<file path="config.mk">
export PLATFORM = asap7
export DESIGN_NAME = reg_read_stage_p
export DESIGN_NICKNAME = d
export VERILOG_FILES = /design/src/rtl/rr_pkg.sv /design/src/rtl/reg_file_p.sv /design/src/rtl/reg_read_stage_p.sv
export SDC_FILE = /design/constraint.sdc
export NUM_CORES = 1
export LEC_CHECK = 0
export BUFFER_PORTS_ARGS = -buffer_cell BUFx2_ASAP7_75t_R
export CORE_MARGIN = 1.2
export CORE_UTILIZATION = 59
export CORNER = BC
export DETAILED_ROUTE_END_ITERATION = 7
export PLACE_DENSITY = 0.93
export SLEW_MARGIN = 20
export SYNTH_ARGS = -nofsm -noshare
export SYNTH_HDL_FRONTEND = slang
export SYNTH_SLANG_ARGS = --single-unit
</file>
<file path="constraint.sdc">
# times in ps, capacitances in fF
create_clock -name clk -period 610 [get_ports clk]
set_input_delay 61 -clock clk [delete_from_list [all_inputs] [get_ports clk]]
set_output_delay 61 -clock clk [all_outputs]
set_load 5 [all_outputs]
</file>
<file path="src/rtl/rr_pkg.sv">
// Shared constants and types for the register-read stage.
package rr_pkg;

  localparam int RR_DW    = 16;
  localparam int RR_NREG  = 8;
  localparam int RR_IMM_S = 6;
  localparam int RR_IMM_L = 9;
  localparam int PC_REG   = RR_NREG - 1;

  typedef enum logic {
    IMM_SHORT = 1'b0,
    IMM_LONG  = 1'b1
  } imm_sel_e;

  // Index of the PC-shadow register for an arbitrary register count.
  function automatic int pc_reg_idx(input int nreg);
    return nreg - 1;
  endfunction

endpackage

</file>
<file path="src/rtl/reg_file_p.sv">
// Architectural register file: NREG x DW storage, writeback/PC-shadow write
// priority, and the optional write-to-read bypass.
// Config macro: RR_BYPASS_EN (reads see same-cycle writes when defined).
module reg_file_p
  import rr_pkg::*;
#(
  parameter int DW   = RR_DW,
  parameter int NREG = RR_NREG,
  parameter int AW   = $clog2(NREG)
) (
  input  logic             clk,
  input  logic             reset_n,
  input  logic             wb_we,
  input  logic [AW-1:0]    rf_a3,
  input  logic [DW-1:0]    wb_data,
  input  logic             pc_we,
  input  logic [DW-1:0]    pc_data,
  input  logic [AW-1:0]    rf_a1,
  input  logic [AW-1:0]    rf_a2,
  output logic [DW-1:0]    rd1,
  output logic [DW-1:0]    rd2,
  output logic [NREG*DW-1:0] reg_dump
);

  localparam logic [AW-1:0] PC_ADDR = AW'(pc_reg_idx(NREG));

  logic [DW-1:0] regs [NREG];

  // Storage update: writeback beats the PC-shadow write on the last register.
  always_ff @(posedge clk or negedge reset_n) begin
    if (!reset_n) begin
      for (int unsigned i = 0; i < NREG; i++) regs[i] <= '0;
    end else begin
      for (int unsigned i = 0; i < NREG; i++) begin
        if (wb_we && rf_a3 == AW'(i))
          regs[i] <= wb_data;
        else if (pc_we && AW'(i) == PC_ADDR)
          regs[i] <= pc_data;
      end
    end
  end

  // Read ports, optionally forwarding the write data of this cycle.
  always_comb begin
    rd1 = regs[rf_a1];
    rd2 = regs[rf_a2];
`ifdef RR_BYPASS_EN
    if (wb_we && rf_a3 == rf_a1)           rd1 = wb_data;
    else if (pc_we && rf_a1 == PC_ADDR)    rd1 = pc_data;
    if (wb_we && rf_a3 == rf_a2)           rd2 = wb_data;
    else if (pc_we && rf_a2 == PC_ADDR)    rd2 = pc_data;
`endif
  end

  // Debug view of the live register contents, R0 in the LSBs.
  always_comb begin
    reg_dump = '0;
    for (int unsigned i = 0; i < NREG; i++) reg_dump[i*DW +: DW] = regs[i];
  end

endmodule

</file>
<file path="src/rtl/reg_read_stage_p.sv">
// Register-read stage: register file, immediate formation, PC-relative
// target, and a valid/ready output register with stall and flush.
// Config macro: RR_BYPASS_EN (write-to-read bypass in the register file).
module reg_read_stage_p
  import rr_pkg::*;
#(
  parameter int DW    = RR_DW,
  parameter int NREG  = RR_NREG,
  parameter int AW    = $clog2(NREG),
  parameter int IMM_S = RR_IMM_S,
  parameter int IMM_L = RR_IMM_L
) (
  input  logic               clk,
  input  logic               reset_n,
  input  logic               in_valid,
  output logic               in_ready,
  input  logic [DW-1:0]      inst,
  input  logic [DW-1:0]      pc_in,
  input  logic [AW-1:0]      rf_a1,
  input  logic [AW-1:0]      rf_a2,
  input  logic               imm_sel,
  input  logic               flush,
  input  logic               wb_we,
  input  logic [AW-1:0]      rf_a3,
  input  logic [DW-1:0]      wb_data,
  input  logic               pc_we,
  input  logic [DW-1:0]      pc_data,
  output logic               out_valid,
  input  logic               out_ready,
  output logic [DW-1:0]      out_pc,
  output logic [DW-1:0]      out_pc_imm,
  output logic [DW-1:0]      out_imm,
  output logic [DW-1:0]      out_zpad,
  output logic [DW-1:0]      out_d1,
  output logic [DW-1:0]      out_d2,
  output logic [NREG*DW-1:0] reg_dump
);

  logic [DW-1:0] rd1, rd2;
  logic [DW-1:0] imm_s, imm_l, imm, pc_imm, zpad;
  logic          accept;
  logic          unused_inst_hi;

  reg_file_p #(
    .DW  (DW),
    .NREG(NREG),
    .AW  (AW)
  ) u_rf (
    .clk     (clk),
    .reset_n (reset_n),
    .wb_we   (wb_we),
    .rf_a3   (rf_a3),
    .wb_data (wb_data),
    .pc_we   (pc_we),
    .pc_data (pc_data),
    .rf_a1   (rf_a1),
    .rf_a2   (rf_a2),
    .rd1     (rd1),
    .rd2     (rd2),
    .reg_dump(reg_dump)
  );

  // Instruction bits above the long immediate are not used by this stage.
  assign unused_inst_hi = ^inst[DW-1:IMM_L];

  // Immediate forms and PC-relative target (carry out discarded).
  always_comb begin
    imm_s  = {{(DW-IMM_S){inst[IMM_S-1]}}, inst[IMM_S-1:0]};
    imm_l  = {{(DW-IMM_L){inst[IMM_L-1]}}, inst[IMM_L-1:0]};
    imm    = (imm_sel_e'(imm_sel) == IMM_LONG) ? imm_l : imm_s;
    zpad   = {inst[IMM_L-1:0], {(DW-IMM_L){1'b0}}};
    pc_imm = pc_in + imm;
  end

  assign in_ready = !out_valid || out_ready;
  assign accept   = in_valid && in_ready;

  // Output pipeline register: flush kills, accept loads, drain clears valid.
  always_ff @(posedge clk or negedge reset_n) begin
    if (!reset_n) begin
      out_valid  <= 1'b0;
      out_pc     <= '0;
      out_pc_imm <= '0;
      out_imm    <= '0;
      out_zpad   <= '0;
      out_d1     <= '0;
      out_d2     <= '0;
    end else if (flush) begin
      out_valid <= 1'b0;
    end else if (accept) begin
      out_valid  <= 1'b1;
      out_pc     <= pc_in;
      out_pc_imm <= pc_imm;
      out_imm    <= imm;
      out_zpad   <= zpad;
      out_d1     <= rd1;
      out_d2     <= rd2;
    end else if (out_ready) begin
      out_valid <= 1'b0;
    end
  end

endmodule

</file>
==> flow_summary.rst, run 1 <==
.. list-table::
   :header-rows: 1

   * - Metric
     - Value
   * - Highest attainable clock frequency
     - roughly 3300 MHz
   * - Area inside the core boundary
     - 304 sq um
   * - Setup Total Neg Slack
     - 0 ps
   * - Most common library cell in the layout ignoring fill and taps
     - BUFx2_ASAP7_75t_R
   * - Sink count of the clock tree
     - about 210
   * - Number of top-level pins
     - 307
   * - Asr flop ratio synth
     - 1.00
   * - Power per unit of standard cell area
     - 8620 mW/mm^2
   * - DR vias/cell
     - about 7.4
   * - Via count of the first global-routing pass
     - about 13k
   * - Relative slew slack
     - 0.251
   * - Number of buffers inserted for hold repair after clock tree synthesis
     - 0
   * - Vias post-DR
     - around 15k
   * - Row Count
     - between 60 and 70
   * - Post-CTS resize count
     - 0
   * - Hold Path Class
     - in -> reg
   * - Synthesized instance count
     - approximately 1.5k
   * - Avg Inst Size Synth
     - around 0.13 sq um
   * - Global-route wire length before repair
     - 6980 um
   * - Path type of the worst setup path
     - reg -> reg
   * - WL final
     - 4610 um
   * - Final net count
     - between 1.5k and 2k
   * - Setup slack of the critical path after layout
     - between 300 and 400 ps
   * - Library cell occupying the most area in the post-synthesis netlist
     - DFFASRHQNx1_ASAP7_75t_R
   * - Top flip-flop cell by instance count after synthesis
     - DFFASRHQNx1_ASAP7_75t_R
   * - Sequential cell area fraction in the yosys report
     - 0.421
   * - Final min period
     - ~300 ps
   * - Largest net degree at the start of global routing
     - 96
   * - Final weighted congestion of routability-driven global placement
     - between 0.5 and 0.6
   * - Share of cells above drive strength 1
     - 0.338
   * - DRC viols
     - 0
   * - Worst Clk Skew
     - 6.30 ps
   * - Most frequent cells in the layout
     - BUFx2_ASAP7_75t_R, INVx1_ASAP7_75t_R, DFFASRHQNx1_ASAP7_75t_R, TIEHIx1_ASAP7_75t_R, NAND2x1_ASAP7_75t_R
   * - Clock latency on the worst-skew pair
     - around 74 ps
   * - TritonCTS clock tree
     - built
   * - Wirelength per Cell
     - between 2 and 2.5 um
   * - Worst path required time
     - slightly below 700 ps
   * - Synth-to-layout area growth
     - 18.2%
   * - Setup repair after global routing missed its margin
     - no
   * - Most used routing layer
     - M2
   * - Yosys cell types
     - 46
   * - Die outline height
     - 20.1 um
   * - Number of endpoints failing setup at the final stage
     - 0
   * - Hold slack final
     - ~4.8 ps
   * - Post-CTS setup-driven buffer insertion count
     - 0
   * - Final global-route overflow total
     - 0
   * - Placed wire-length estimate after detailed placement
     - around 3400 um
   * - M2 capacity usage during global routing
     - 0.306
   * - Worst setup slack after placement
     - just under 300 ps
   * - Post-synthesis instance area
     - 185 sq um
   * - Buffer depth of the longest clock path
     - 3
   * - Critical-path maximum fanout
     - 37
   * - Count of antenna diodes in the layout
     - 0
   * - Global-route M3 utilization
     - 0.255
   * - Inserted Clock Buffers
     - 25
   * - Capturing element type of the critical path
     - flop
   * - Final count of hold timing violations
     - 0
   * - Register bit count reported by yosys
     - 205
   * - Pins over their slew limit
     - 0
   * - Floorplan die width
     - ~20 um
   * - Violation count after the first detailed-routing iteration
     - roughly 490
   * - GR Layer Usage M4
     - 0.0596
   * - Starting density of the core
     - 0.607
   * - Die area
     - 404 sq um
   * - Maximum ir drop on the vdd rail
     - about 2.2 mV
   * - Outcome
     - finished, final reports clean
   * - Synth Warn #
     - 1
   * - Area share of the largest cell type after synthesis
     - 0.421
   * - Clock transition at the registers of the reported paths
     - 12 ps
   * - Number of routed nets with antenna violations
     - 0
   * - First-pass detailed-route iteration total
     - 4
   * - Crit share post-route
     - 0.496
   * - Endpoint arrival time on the critical path
     - about 370 ps
   * - Startpoint Class
     - flop
   * - CTS root buf
     - BUFx4_ASAP7_75t_R
   * - Number of buffers inserted by port buffering
     - 292
   * - Dominant cells by area after synthesis
     - DFFASRHQNx1_ASAP7_75t_R, OA211x2_ASAP7_75t_R, NAND2x1_ASAP7_75t_R, AO21x1_ASAP7_75t_R, INVx1_ASAP7_75t_R
   * - Total routing resource utilization after global routing
     - 0.132
   * - Total leakage power
     - around 110 nW
   * - Total Power Consumption
     - around 1.9 mW
   * - Level count of the clock H-tree
     - 1
   * - Max-Cap Viols
     - 0
   * - Slew at the pin with the worst max-slew slack
     - roughly 240 ps
==> per-stage QoR <==
| stage | utilization | instances | cell area (sq um) |
|---|---|---|---|
| after floorplan | - | 1666 | 194 |
| after global placement | 0.692 | 1974 | 211 |
| after detailed placement | 0.692 | 1974 | 211 |
| after CTS | 0.715 | 2020 | 218 |
| after global routing | 0.717 | 2022 | 218 |
| final | 0.717 | 2022 | 218 |
==> worst max-delay path: stages, from the launching register on <==
cell,delay [ps]
DFFASRHQNx1_ASAP7_75t_R,45
NOR2x1_ASAP7_75t_R,16
INVx1_ASAP7_75t_R,11
AND3x1_ASAP7_75t_R,82
BUFx3_ASAP7_75t_R,54
AND2x2_ASAP7_75t_R,23
OAI21x1_ASAP7_75t_R,7
OA211x2_ASAP7_75t_R,27
==> where the power goes <==
part | total (mW) | switching (mW) | leakage (nW) | internal, mW
sequential | 0.653 | 0.0886 | 24.1 | 0.564
clock | 0.466 | 0.195 | 5.92 | 0.272
combinational | 0.761 | 0.441 | 80.2 | 0.321
==> final timing paths <==
path / to / depth (start not counted) / slack (ps) / from
max: out_pc_imm[10]$_DFFE_PN0P_ / 7 / 308 / out_valid$_DFFE_PN0P_
max reg2reg: out_pc_imm[10]$_DFFE_PN0P_ / 7 / 308 / out_valid$_DFFE_PN0P_
min reg2reg: out_pc_imm[0]$_DFFE_PN0P_ / 1 / 40 / out_pc_imm[0]$_DFFE_PN0P_
max in group asynchronous: out_d1[3]$_DFFE_PN0P_ / 2 / 479 / reset_n
min in group asynchronous: out_pc_imm[15]$_DFFE_PN0P_ / 1 / 13 / reset_n
min: out_valid$_DFFE_PN0P_ / 2 / 5 / in_valid
==> registers in the layout, summed over array words and instances (netlist names) <==
signal	flops
out_d2	16
out_pc_imm	16
out_pc	16
out_d1	16
out_imm	9
out_valid	1
out_zpad	3
u_rf.reg_dump	128
==> layer usage <==
layer  routed length, um  share of wire
M2                  1370           0.30
M3                  2160           0.47
M4                   891           0.19
M5                   180          0.039
M6                     0              0
M7                     0              0
==> area by class of cell <==
type / instances / area, sq um
tie cells: 212 / 9.27
clock buffers: 37 / 6.27
multi-input cells: 886 / 87.1
flip-flops and latches: 205 / 77.7
inverters: 245 / 10.8
fillers: 1492 / 86.0
clock inverters: 9 / 0.685
repair buffers: 300 / 22.6
well taps: 128 / 3.73
==> cell usage after synthesis, types with 6 or more instances <==
| cell | instances |
|---|---|
| INVx1_ASAP7_75t_R | 243 |
| XNOR2x2_ASAP7_75t_R | 12 |
| NOR2x1_ASAP7_75t_R | 98 |
| OA211x2_ASAP7_75t_R | 155 |
| OR4x1_ASAP7_75t_R | 8 |
| OR3x1_ASAP7_75t_R | 70 |
| BUFx2_ASAP7_75t_R | 110 |
| DFFASRHQNx1_ASAP7_75t_R | 205 |
| AO21x1_ASAP7_75t_R | 156 |
| OAI21x1_ASAP7_75t_R | 6 |
| OA21x2_ASAP7_75t_R | 62 |
| AND2x2_ASAP7_75t_R | 33 |
| NAND2x1_ASAP7_75t_R | 187 |
| XOR2x2_ASAP7_75t_R | 9 |
| AND4x1_ASAP7_75t_R | 7 |
| AND3x1_ASAP7_75t_R | 44 |
==> kinds of logic after synthesis <==
logic type / count (synthesis) / synth area share
AOI/OAI and AO/OA: 398 / 0.226
adders and majority gates: 4 / 0.00324
buffers and inverters: 363 / 0.107
other: 2 / 0.000474
DFF: 205 / 0.421
and+or+nand+nor: 459 / 0.220
xor gates and xnor gates: 25 / 0.0220
Power figures use the tool's default switching activity.
==> run 2: changes to the inputs <==
--- a/config.mk
+++ b/config.mk
@@ -7,10 +7,10 @@
 export LEC_CHECK = 0
 export BUFFER_PORTS_ARGS = -buffer_cell BUFx2_ASAP7_75t_R
 export CORE_MARGIN = 1.2
-export CORE_UTILIZATION = 59
+export CORE_UTILIZATION = 51
 export CORNER = BC
 export DETAILED_ROUTE_END_ITERATION = 7
-export PLACE_DENSITY = 0.93
+export PLACE_DENSITY = 0.86
 export SLEW_MARGIN = 20
 export SYNTH_ARGS = -nofsm -noshare
 export SYNTH_HDL_FRONTEND = slang
==> constraint.sdc (replaced) <==
# times in ps, capacitances in fF
create_clock -name clk -period 272 [get_ports clk]
set_input_delay 27.2 -clock clk [delete_from_list [all_inputs] [get_ports clk]]
set_output_delay 27.2 -clock clk [all_outputs]
set_load 5 [all_outputs]
==> run 2 against run 1 <==
  * Clock skew decreased by 2.8 ps
  * Critical path depth fell by 1
  * Global-route usage fell by 0.89 points
  * Cell area rose by 4.8%
  * Hold slack worse by 2.0 ps
  * Setup slack got worse by 260 ps
  * Sequential share of layout area down 1.6 points
  * Flip-flop and latch count did not move
  * First-iteration DRC count rose by 10%
==> flow_summary.rst, run 2 (synthesized netlist as in run 1, its figures left out) <==
.. list-table::
   :header-rows: 1

   * - Metric
     - Value
   * - Final net count
     - 2087
   * - Endpoint arrival time on the critical path
     - ~280 ps
   * - Cells on Worst Hold Path
     - 4
   * - Post-detailed-placement cell area
     - between 200 and 250 sq um
   * - Die outline height
     - ~21 um
   * - Highest attainable clock frequency
     - between 4000 and 5000 MHz
   * - TritonCTS clock tree
     - built
   * - Worst Clk Skew
     - 3.52 ps
   * - Setup repair after global routing missed its margin
     - no
   * - Count of antenna diodes in the layout
     - 0
   * - Floorplan die width
     - approximately 21 um
   * - Setup slack of the worst register-to-register path
     - between 40 and 50 ps
   * - Capturing element type of the critical path
     - flop
   * - DR vias/cell
     - 7.21
   * - M2 capacity usage during global routing
     - 0.285
   * - Non-Filler Cell Area, Final
     - between 200 and 250 sq um
   * - DRC viols
     - 0
   * - Most used routing layer
     - M2
   * - Final count of hold timing violations
     - 0
   * - Via count of the first global-routing pass
     - 13.8k
   * - Non-filler cells in the finished layout
     - approximately 2.2k
   * - Clock transition at the registers of the reported paths
     - about 13 ps
   * - Maximum ir drop on the vdd rail
     - 5.78 mV
   * - Inserted Clock Buffers
     - 24
   * - Path type of the worst setup path
     - reg -> reg
   * - Post-CTS setup-driven buffer insertion count
     - 0
   * - First-pass detailed-route iteration total
     - 4
   * - WL final
     - between 4000 and 5000 um
   * - Most frequent cells in the layout
     - BUFx2_ASAP7_75t_R, INVx1_ASAP7_75t_R, DFFASRHQNx1_ASAP7_75t_R, TIEHIx1_ASAP7_75t_R, NAND2x1_ASAP7_75t_R
   * - Max-Cap Viols
     - 0
   * - Number of routed nets with antenna violations
     - 0
   * - Number of buffers inserted by port buffering
     - 292
   * - Hold Path Class
     - in -> reg
   * - Hold slack final
     - 2.83 ps
   * - Slew at the pin with the worst max-slew slack
     - approximately 150 ps
   * - Outcome
     - finished, final reports clean
   * - Clock latency on the worst-skew pair
     - 73 ps
   * - Depth of the most critical reg-to-reg path
     - 6
   * - Most common library cell in the layout ignoring fill and taps
     - BUFx2_ASAP7_75t_R
   * - Startpoint Class
     - flop
   * - Relative slew slack
     - 0.518
   * - Number of top-level pins
     - between 300 and 400
   * - Synth-to-layout area growth
     - 23.9%
   * - Total leakage power
     - ~120 nW
   * - Violation count after the first detailed-routing iteration
     - approximately 540
   * - Worst setup slack after placement
     - around 23 ps
   * - Number of placed instances with taps included
     - 2006
   * - Row Count
     - a little under 70
   * - Global-route wire length before repair
     - around 7400 um
   * - Total routing resource utilization after global routing
     - 0.123
   * - Die area
     - about 460 sq um
   * - Sink count of the clock tree
     - a little over 200
   * - GR Layer Usage M4
     - 0.0519
   * - Vias post-DR
     - around 16k
   * - Critical-path maximum fanout
     - 19
   * - Level count of the clock H-tree
     - 1
   * - Wirelength per Cell
     - 2.24 um
   * - Setup Total Neg Slack
     - 0 ps
   * - Crit share post-route
     - 0.840
   * - Power per unit of standard cell area
     - around 19000 mW/mm^2
   * - Global-route M3 utilization
     - 0.245
   * - Number of endpoints failing setup at the final stage
     - 0
   * - Final global-route overflow total
     - 0
   * - Placed wire-length estimate after detailed placement
     - around 3500 um
   * - CTS root buf
     - BUFx4_ASAP7_75t_R
   * - Starting density of the core
     - 0.523
   * - Setup slack of the critical path after layout
     - between 40 and 50 ps
   * - Max reg flops
     - between 100 and 150
   * - Share of cells above drive strength 1
     - 0.381
   * - Area inside the core boundary
     - 353 sq um
   * - Final weighted congestion of routability-driven global placement
     - between 0.5 and 0.6
   * - Buffer depth of the longest clock path
     - 3
   * - Final min period
     - around 230 ps
   * - Largest net degree at the start of global routing
     - slightly below 50
   * - Worst path required time
     - between 300 and 400 ps
   * - Pins over their slew limit
     - 0
## run 2: path summary, 6_finish.rpt
check,start,to
setup / recovery,out_valid$_DFFE_PN0P_,out_d2[4]$_DFFE_PN0P_
hold / removal,wb_data[15],u_rf.reg_dump[111]$_DFFE_PN0P_
setup reg to reg,out_valid$_DFFE_PN0P_,out_d2[4]$_DFFE_PN0P_
hold reg to reg,out_pc_imm[0]$_DFFE_PN0P_,out_pc_imm[0]$_DFFE_PN0P_
max in group asynchronous,reset_n,u_rf.reg_dump[45]$_DFFE_PN0P_
min in group asynchronous,reset_n,u_rf.reg_dump[29]$_DFFE_PN0P_
## run 2: routing by layer
layer | share of wire | vias to the layer above | routed length [um]
M4 | 0.18 | 170 | 854
M1 | - | 5622 | -
M7 | 0 | - | 0
M6 | 0.0023 | 0 | 11
M2 | 0.32 | 8313 | 1540
M3 | 0.47 | 1466 | 2290
M5 | 0.029 | 4 | 141
## run 2: what timing repair did
item                                   CTS  global route
hold buffers                           106             5
endpoints found under the hold margin  195            13
resized for setup                        0             0
## run 2: power by group
group | internal [mW] | total (mW) | switching, mW
Combinational | 0.750 | 1.76 | 1.01
Sequential | 1.26 | 1.46 | 0.198
Clock | 0.664 | 1.09 | 0.422
Total | 2.68 | 4.31 | 1.63
## run 2: cell type report
type                    instances  area [sq um]
clock buffers                  41          6.94
clock inverters                 3         0.233
fillers                      1743           124
inverters                     245          10.8
multi-input cells             886          87.1
flip-flops and latches        205          77.7
well taps                     138          4.02
tie cells                     212          9.27
repair buffers                431          32.6
## run 2: stage by stage
| step | utilization | total power [mW] |
|---|---|---|
| 3_5_place_dp | 0.604 | 3.18 |
| 2_1_floorplan | - | 2.74 |
| 3_3_place_gp | 0.604 | 3.16 |
| 4_1_cts | 0.647 | 4.30 |
| 5_1_grt | 0.648 | 4.42 |
| 6_report | 0.648 | 4.31 |
## run 2: worst max-delay path, cell delays in order (launching register included)
cell                     delay, ps
DFFASRHQNx1_ASAP7_75t_R         45
NOR2x1_ASAP7_75t_R              17
INVx1_ASAP7_75t_R               13
AND3x1_ASAP7_75t_R              53
BUFx3_ASAP7_75t_R               36
AND3x1_ASAP7_75t_R              25
AO21x1_ASAP7_75t_R              12
==> run 3: changes to the inputs <==
==> constraint.sdc (replaced) <==
# times in ps, capacitances in fF
create_clock -name clk -period 200 [get_ports clk]
set_input_delay 20 -clock clk [delete_from_list [all_inputs] [get_ports clk]]
set_output_delay 20 -clock clk [all_outputs]
set_load 5 [all_outputs]
==> run 3 against run 2 <==
  * The flow now finishes with violations (setup timing)
  * Cell count grew 3.7%
  * Global-route usage grew 0.24 points
  * Combinational power is 39% higher
  * Non-clock buffer count grew 79
  * Flip-flop and latch count did not move
  * Clock power rose by 27%
  * Via count rose by 1.6%
  * Sequential share of layout area is 0.99 points lower
  * Clock skew up 0.45 ps
  * Die area unchanged
  * First-iteration DRC count decreased by 21%
  * Largest power group unchanged
==> flow_summary.rst, run 3 (synthesized netlist as in run 1, its figures left out) <==
.. list-table::
   :header-rows: 1

   * - Metric
     - Value
   * - WL final
     - slightly below 5000 um
   * - Worst setup slack after placement
     - -31.6 ps
   * - Combinational share of power
     - 0.421
   * - Endpoint arrival time on the critical path
     - between 200 and 300 ps
   * - Relative slew slack
     - 0.678
   * - Violation count after the first detailed-routing iteration
     - between 400 and 500
   * - Setup slack of the critical path after layout
     - -1.24 ps
   * - DRC viols
     - 0
   * - M3 WL post-DR
     - about 2400 um
   * - Global-route wire length before repair
     - about 7500 um
   * - Final min period
     - approximately 200 ps
   * - Capturing element type of the critical path
     - flop
   * - Max-Cap Viols
     - 0
   * - Final count of hold timing violations
     - 0
   * - Number of routed nets with antenna violations
     - 0
   * - Crit-path leading delay family
     - simple AND/OR/NAND/NOR gates
   * - Starting density of the core
     - 0.523
   * - Share of cells above drive strength 1
     - 0.405
   * - Number of buffers inserted by port buffering
     - 292
   * - Inserted Clock Buffers
     - 25
   * - Floorplan die width
     - ~21 um
   * - M2 routed wirelength after detailed routing
     - between 1500 and 2000 um
   * - CP bufs+invs
     - 5
   * - CP most frequent cell
     - BUFx2_ASAP7_75t_R
   * - DR vias/cell
     - approximately 7
   * - Worst path required time
     - ~260 ps
   * - Fraction of power spent switching nets
     - 0.381
   * - Wirelength per Cell
     - 2.21 um
   * - Clock transition at the registers of the reported paths
     - roughly 12 ps
   * - Die outline height
     - between 20 and 25 um
   * - Final net count
     - 2167
   * - Die area
     - roughly 460 sq um
   * - Pins over their slew limit
     - 0
   * - Crit share post-route
     - 1.01
   * - Switching power
     - between 2 and 2.5 mW
   * - Outcome
     - finished, violations left
   * - Hold slack final
     - approximately 2.3 ps
   * - First-pass detailed-route iteration total
     - 4
   * - CTS root buf
     - BUFx4_ASAP7_75t_R
   * - Number of endpoints failing setup at the final stage
     - 1
   * - Slew at the pin with the worst max-slew slack
     - a little over 100 ps
   * - Count of antenna diodes in the layout
     - 0
   * - Final weighted congestion of routability-driven global placement
     - roughly 0.59
   * - Total routing resource utilization after global routing
     - 0.125
   * - P_int
     - 3.61 mW
   * - Clock latency on the worst-skew pair
     - 72 ps
   * - Final global-route overflow total
     - 0
   * - Power per unit of standard cell area
     - around 25000 mW/mm^2
   * - Largest net degree at the start of global routing
     - 55
   * - TritonCTS clock tree
     - built
   * - Buffer depth of the longest clock path
     - 3
   * - Most frequent cells in the layout
     - BUFx2_ASAP7_75t_R, INVx1_ASAP7_75t_R, DFFASRHQNx1_ASAP7_75t_R, TIEHIx1_ASAP7_75t_R, NAND2x1_ASAP7_75t_R
   * - Worst Clk Skew
     - 3.97 ps
   * - Clock network fraction of design power
     - 0.237
   * - Level count of the clock H-tree
     - 1
   * - Total leakage power
     - about 120 nW
   * - M4 routed wirelength
     - between 800 and 900 um
   * - Share of total power in sequential cells
     - 0.342
   * - Post-CTS setup-driven buffer insertion count
     - 0
   * - Critical path cell sequence
     - BUFx2, BUFx2, BUFx2, BUFx2, AND2x4, FAx1, INVx1, MAJx2, MAJx2, AO221x2, AND3x4, OR4x1, OA211x2
   * - Via count of the first global-routing pass
     - between 10k and 15k
   * - Vias post-DR
     - around 16k
   * - Setup repair after global routing missed its margin
     - yes
   * - Placed wire-length estimate after detailed placement
     - 3590 um
   * - Critical-path maximum fanout
     - 4
   * - Slowest stage cell, crit path
     - AO221x2_ASAP7_75t_R
   * - Max reg flops
     - 128
   * - Row Count
     - around 70
   * - Failing checks
     - setup timing
   * - Number of top-level pins
     - 307
   * - Startpoint Class
     - input pin
   * - Area inside the core boundary
     - about 350 sq um
   * - Maximum ir drop on the vdd rail
     - roughly 7.6 mV
   * - Total Power Consumption
     - between 5 and 6 mW
   * - Path type of the worst setup path
     - in -> reg
   * - Synth-to-layout area growth
     - 27.6%
   * - Hold Path Class
     - in -> reg
   * - Highest attainable clock frequency
     - around 5000 MHz
   * - Largest incremental delay on the critical path
     - ~30 ps
   * - Most common library cell in the layout ignoring fill and taps
     - BUFx2_ASAP7_75t_R
   * - Sink count of the clock tree
     - 205
[run 3: cell types whose count changed in the layout (fill, tap and decap cells not counted), moves of 2 or more]
cell and delta:
BUFx2_ASAP7_75t_R +58, AND3x1_ASAP7_75t_R -2, BUFx6f_ASAP7_75t_R +13, BUFx8_ASAP7_75t_R -2
BUFx12_ASAP7_75t_R -2, BUFx3_ASAP7_75t_R +11
[run 3: layout make-up]
cell class,count,area (sq um)
Multi-Input combinational cell,886,87.3
Clock buffer,41,6.42
Fill cell,1678,118
Tie cell,212,9.27
Sequential cell,205,77.7
Clock inverter,3,0.233
Timing Repair Buffer,510,39.9
Inverter,245,10.8
Tap cell,138,4.02
[run 3: metrics by stage]
stage	instance area, sq um	cells	setup TNS, ps	utilization
after floorplan	194	1666	-4.23	-
after global placement	217	2031	-111	0.614
after detailed placement	217	2031	-123	0.614
after CTS	236	2240	0	0.667
after global routing	236	2240	-3.67	0.667
final	236	2240	-1.24	0.667
[run 3: worst paths after layout]
kind                                           start                             to  slack, ps  depth (start not counted)
setup reg to reg               out_valid$_DFFE_PN0P_         out_pc[15]$_DFFE_PN0P_          8                          7
hold reg to reg            out_pc_imm[0]$_DFFE_PN0P_      out_pc_imm[0]$_DFFE_PN0P_         40                          1
setup / recovery                             inst[0]      out_pc_imm[8]$_DFFE_PN0P_         -1                         13
max in group asynchronous                    reset_n  u_rf.reg_dump[75]$_DFFE_PN0P_        143                          5
min in group asynchronous                    reset_n         out_d2[14]$_DFFE_PN0P_         10                          5
hold / removal                              pc_in[3]          out_pc[3]$_DFFE_PN0P_          2                          5
[run 3: power by group through the flow]
stage,combinational (mW),sequential [mW],clock (mW)
after floorplan,1.74,1.98,0
after global placement,2.32,2.01,0
after detailed placement,2.34,2.01,0
after CTS,2.44,1.98,1.38
after global routing,2.54,2.00,1.43
final,2.45,1.99,1.38
[run 3: repair_timing]
item	4_1_cts	5_1_grt
resized for setup	0	1
endpoints found under the setup margin	0	16
endpoints found under the hold margin	265	0
hold buffers	165	0
[run 3: tightest hold or removal path: cells and delay by family]
kind / cells / cell delay [ps]
buffers and inverters: 3 / 42
AOI/OAI and AO/OA: 1 / 12
and+or+nand+nor: 1 / 13
[run 3: per-layer routing]
metal,track usage,share of wire,up-vias
M1,-,-,5782
M7,0,0,-
M2,0.281,0.31,8527
M6,0,0.0018,0
M4,0.0520,0.17,171
M3,0.257,0.48,1346
M5,0.0221,0.031,2
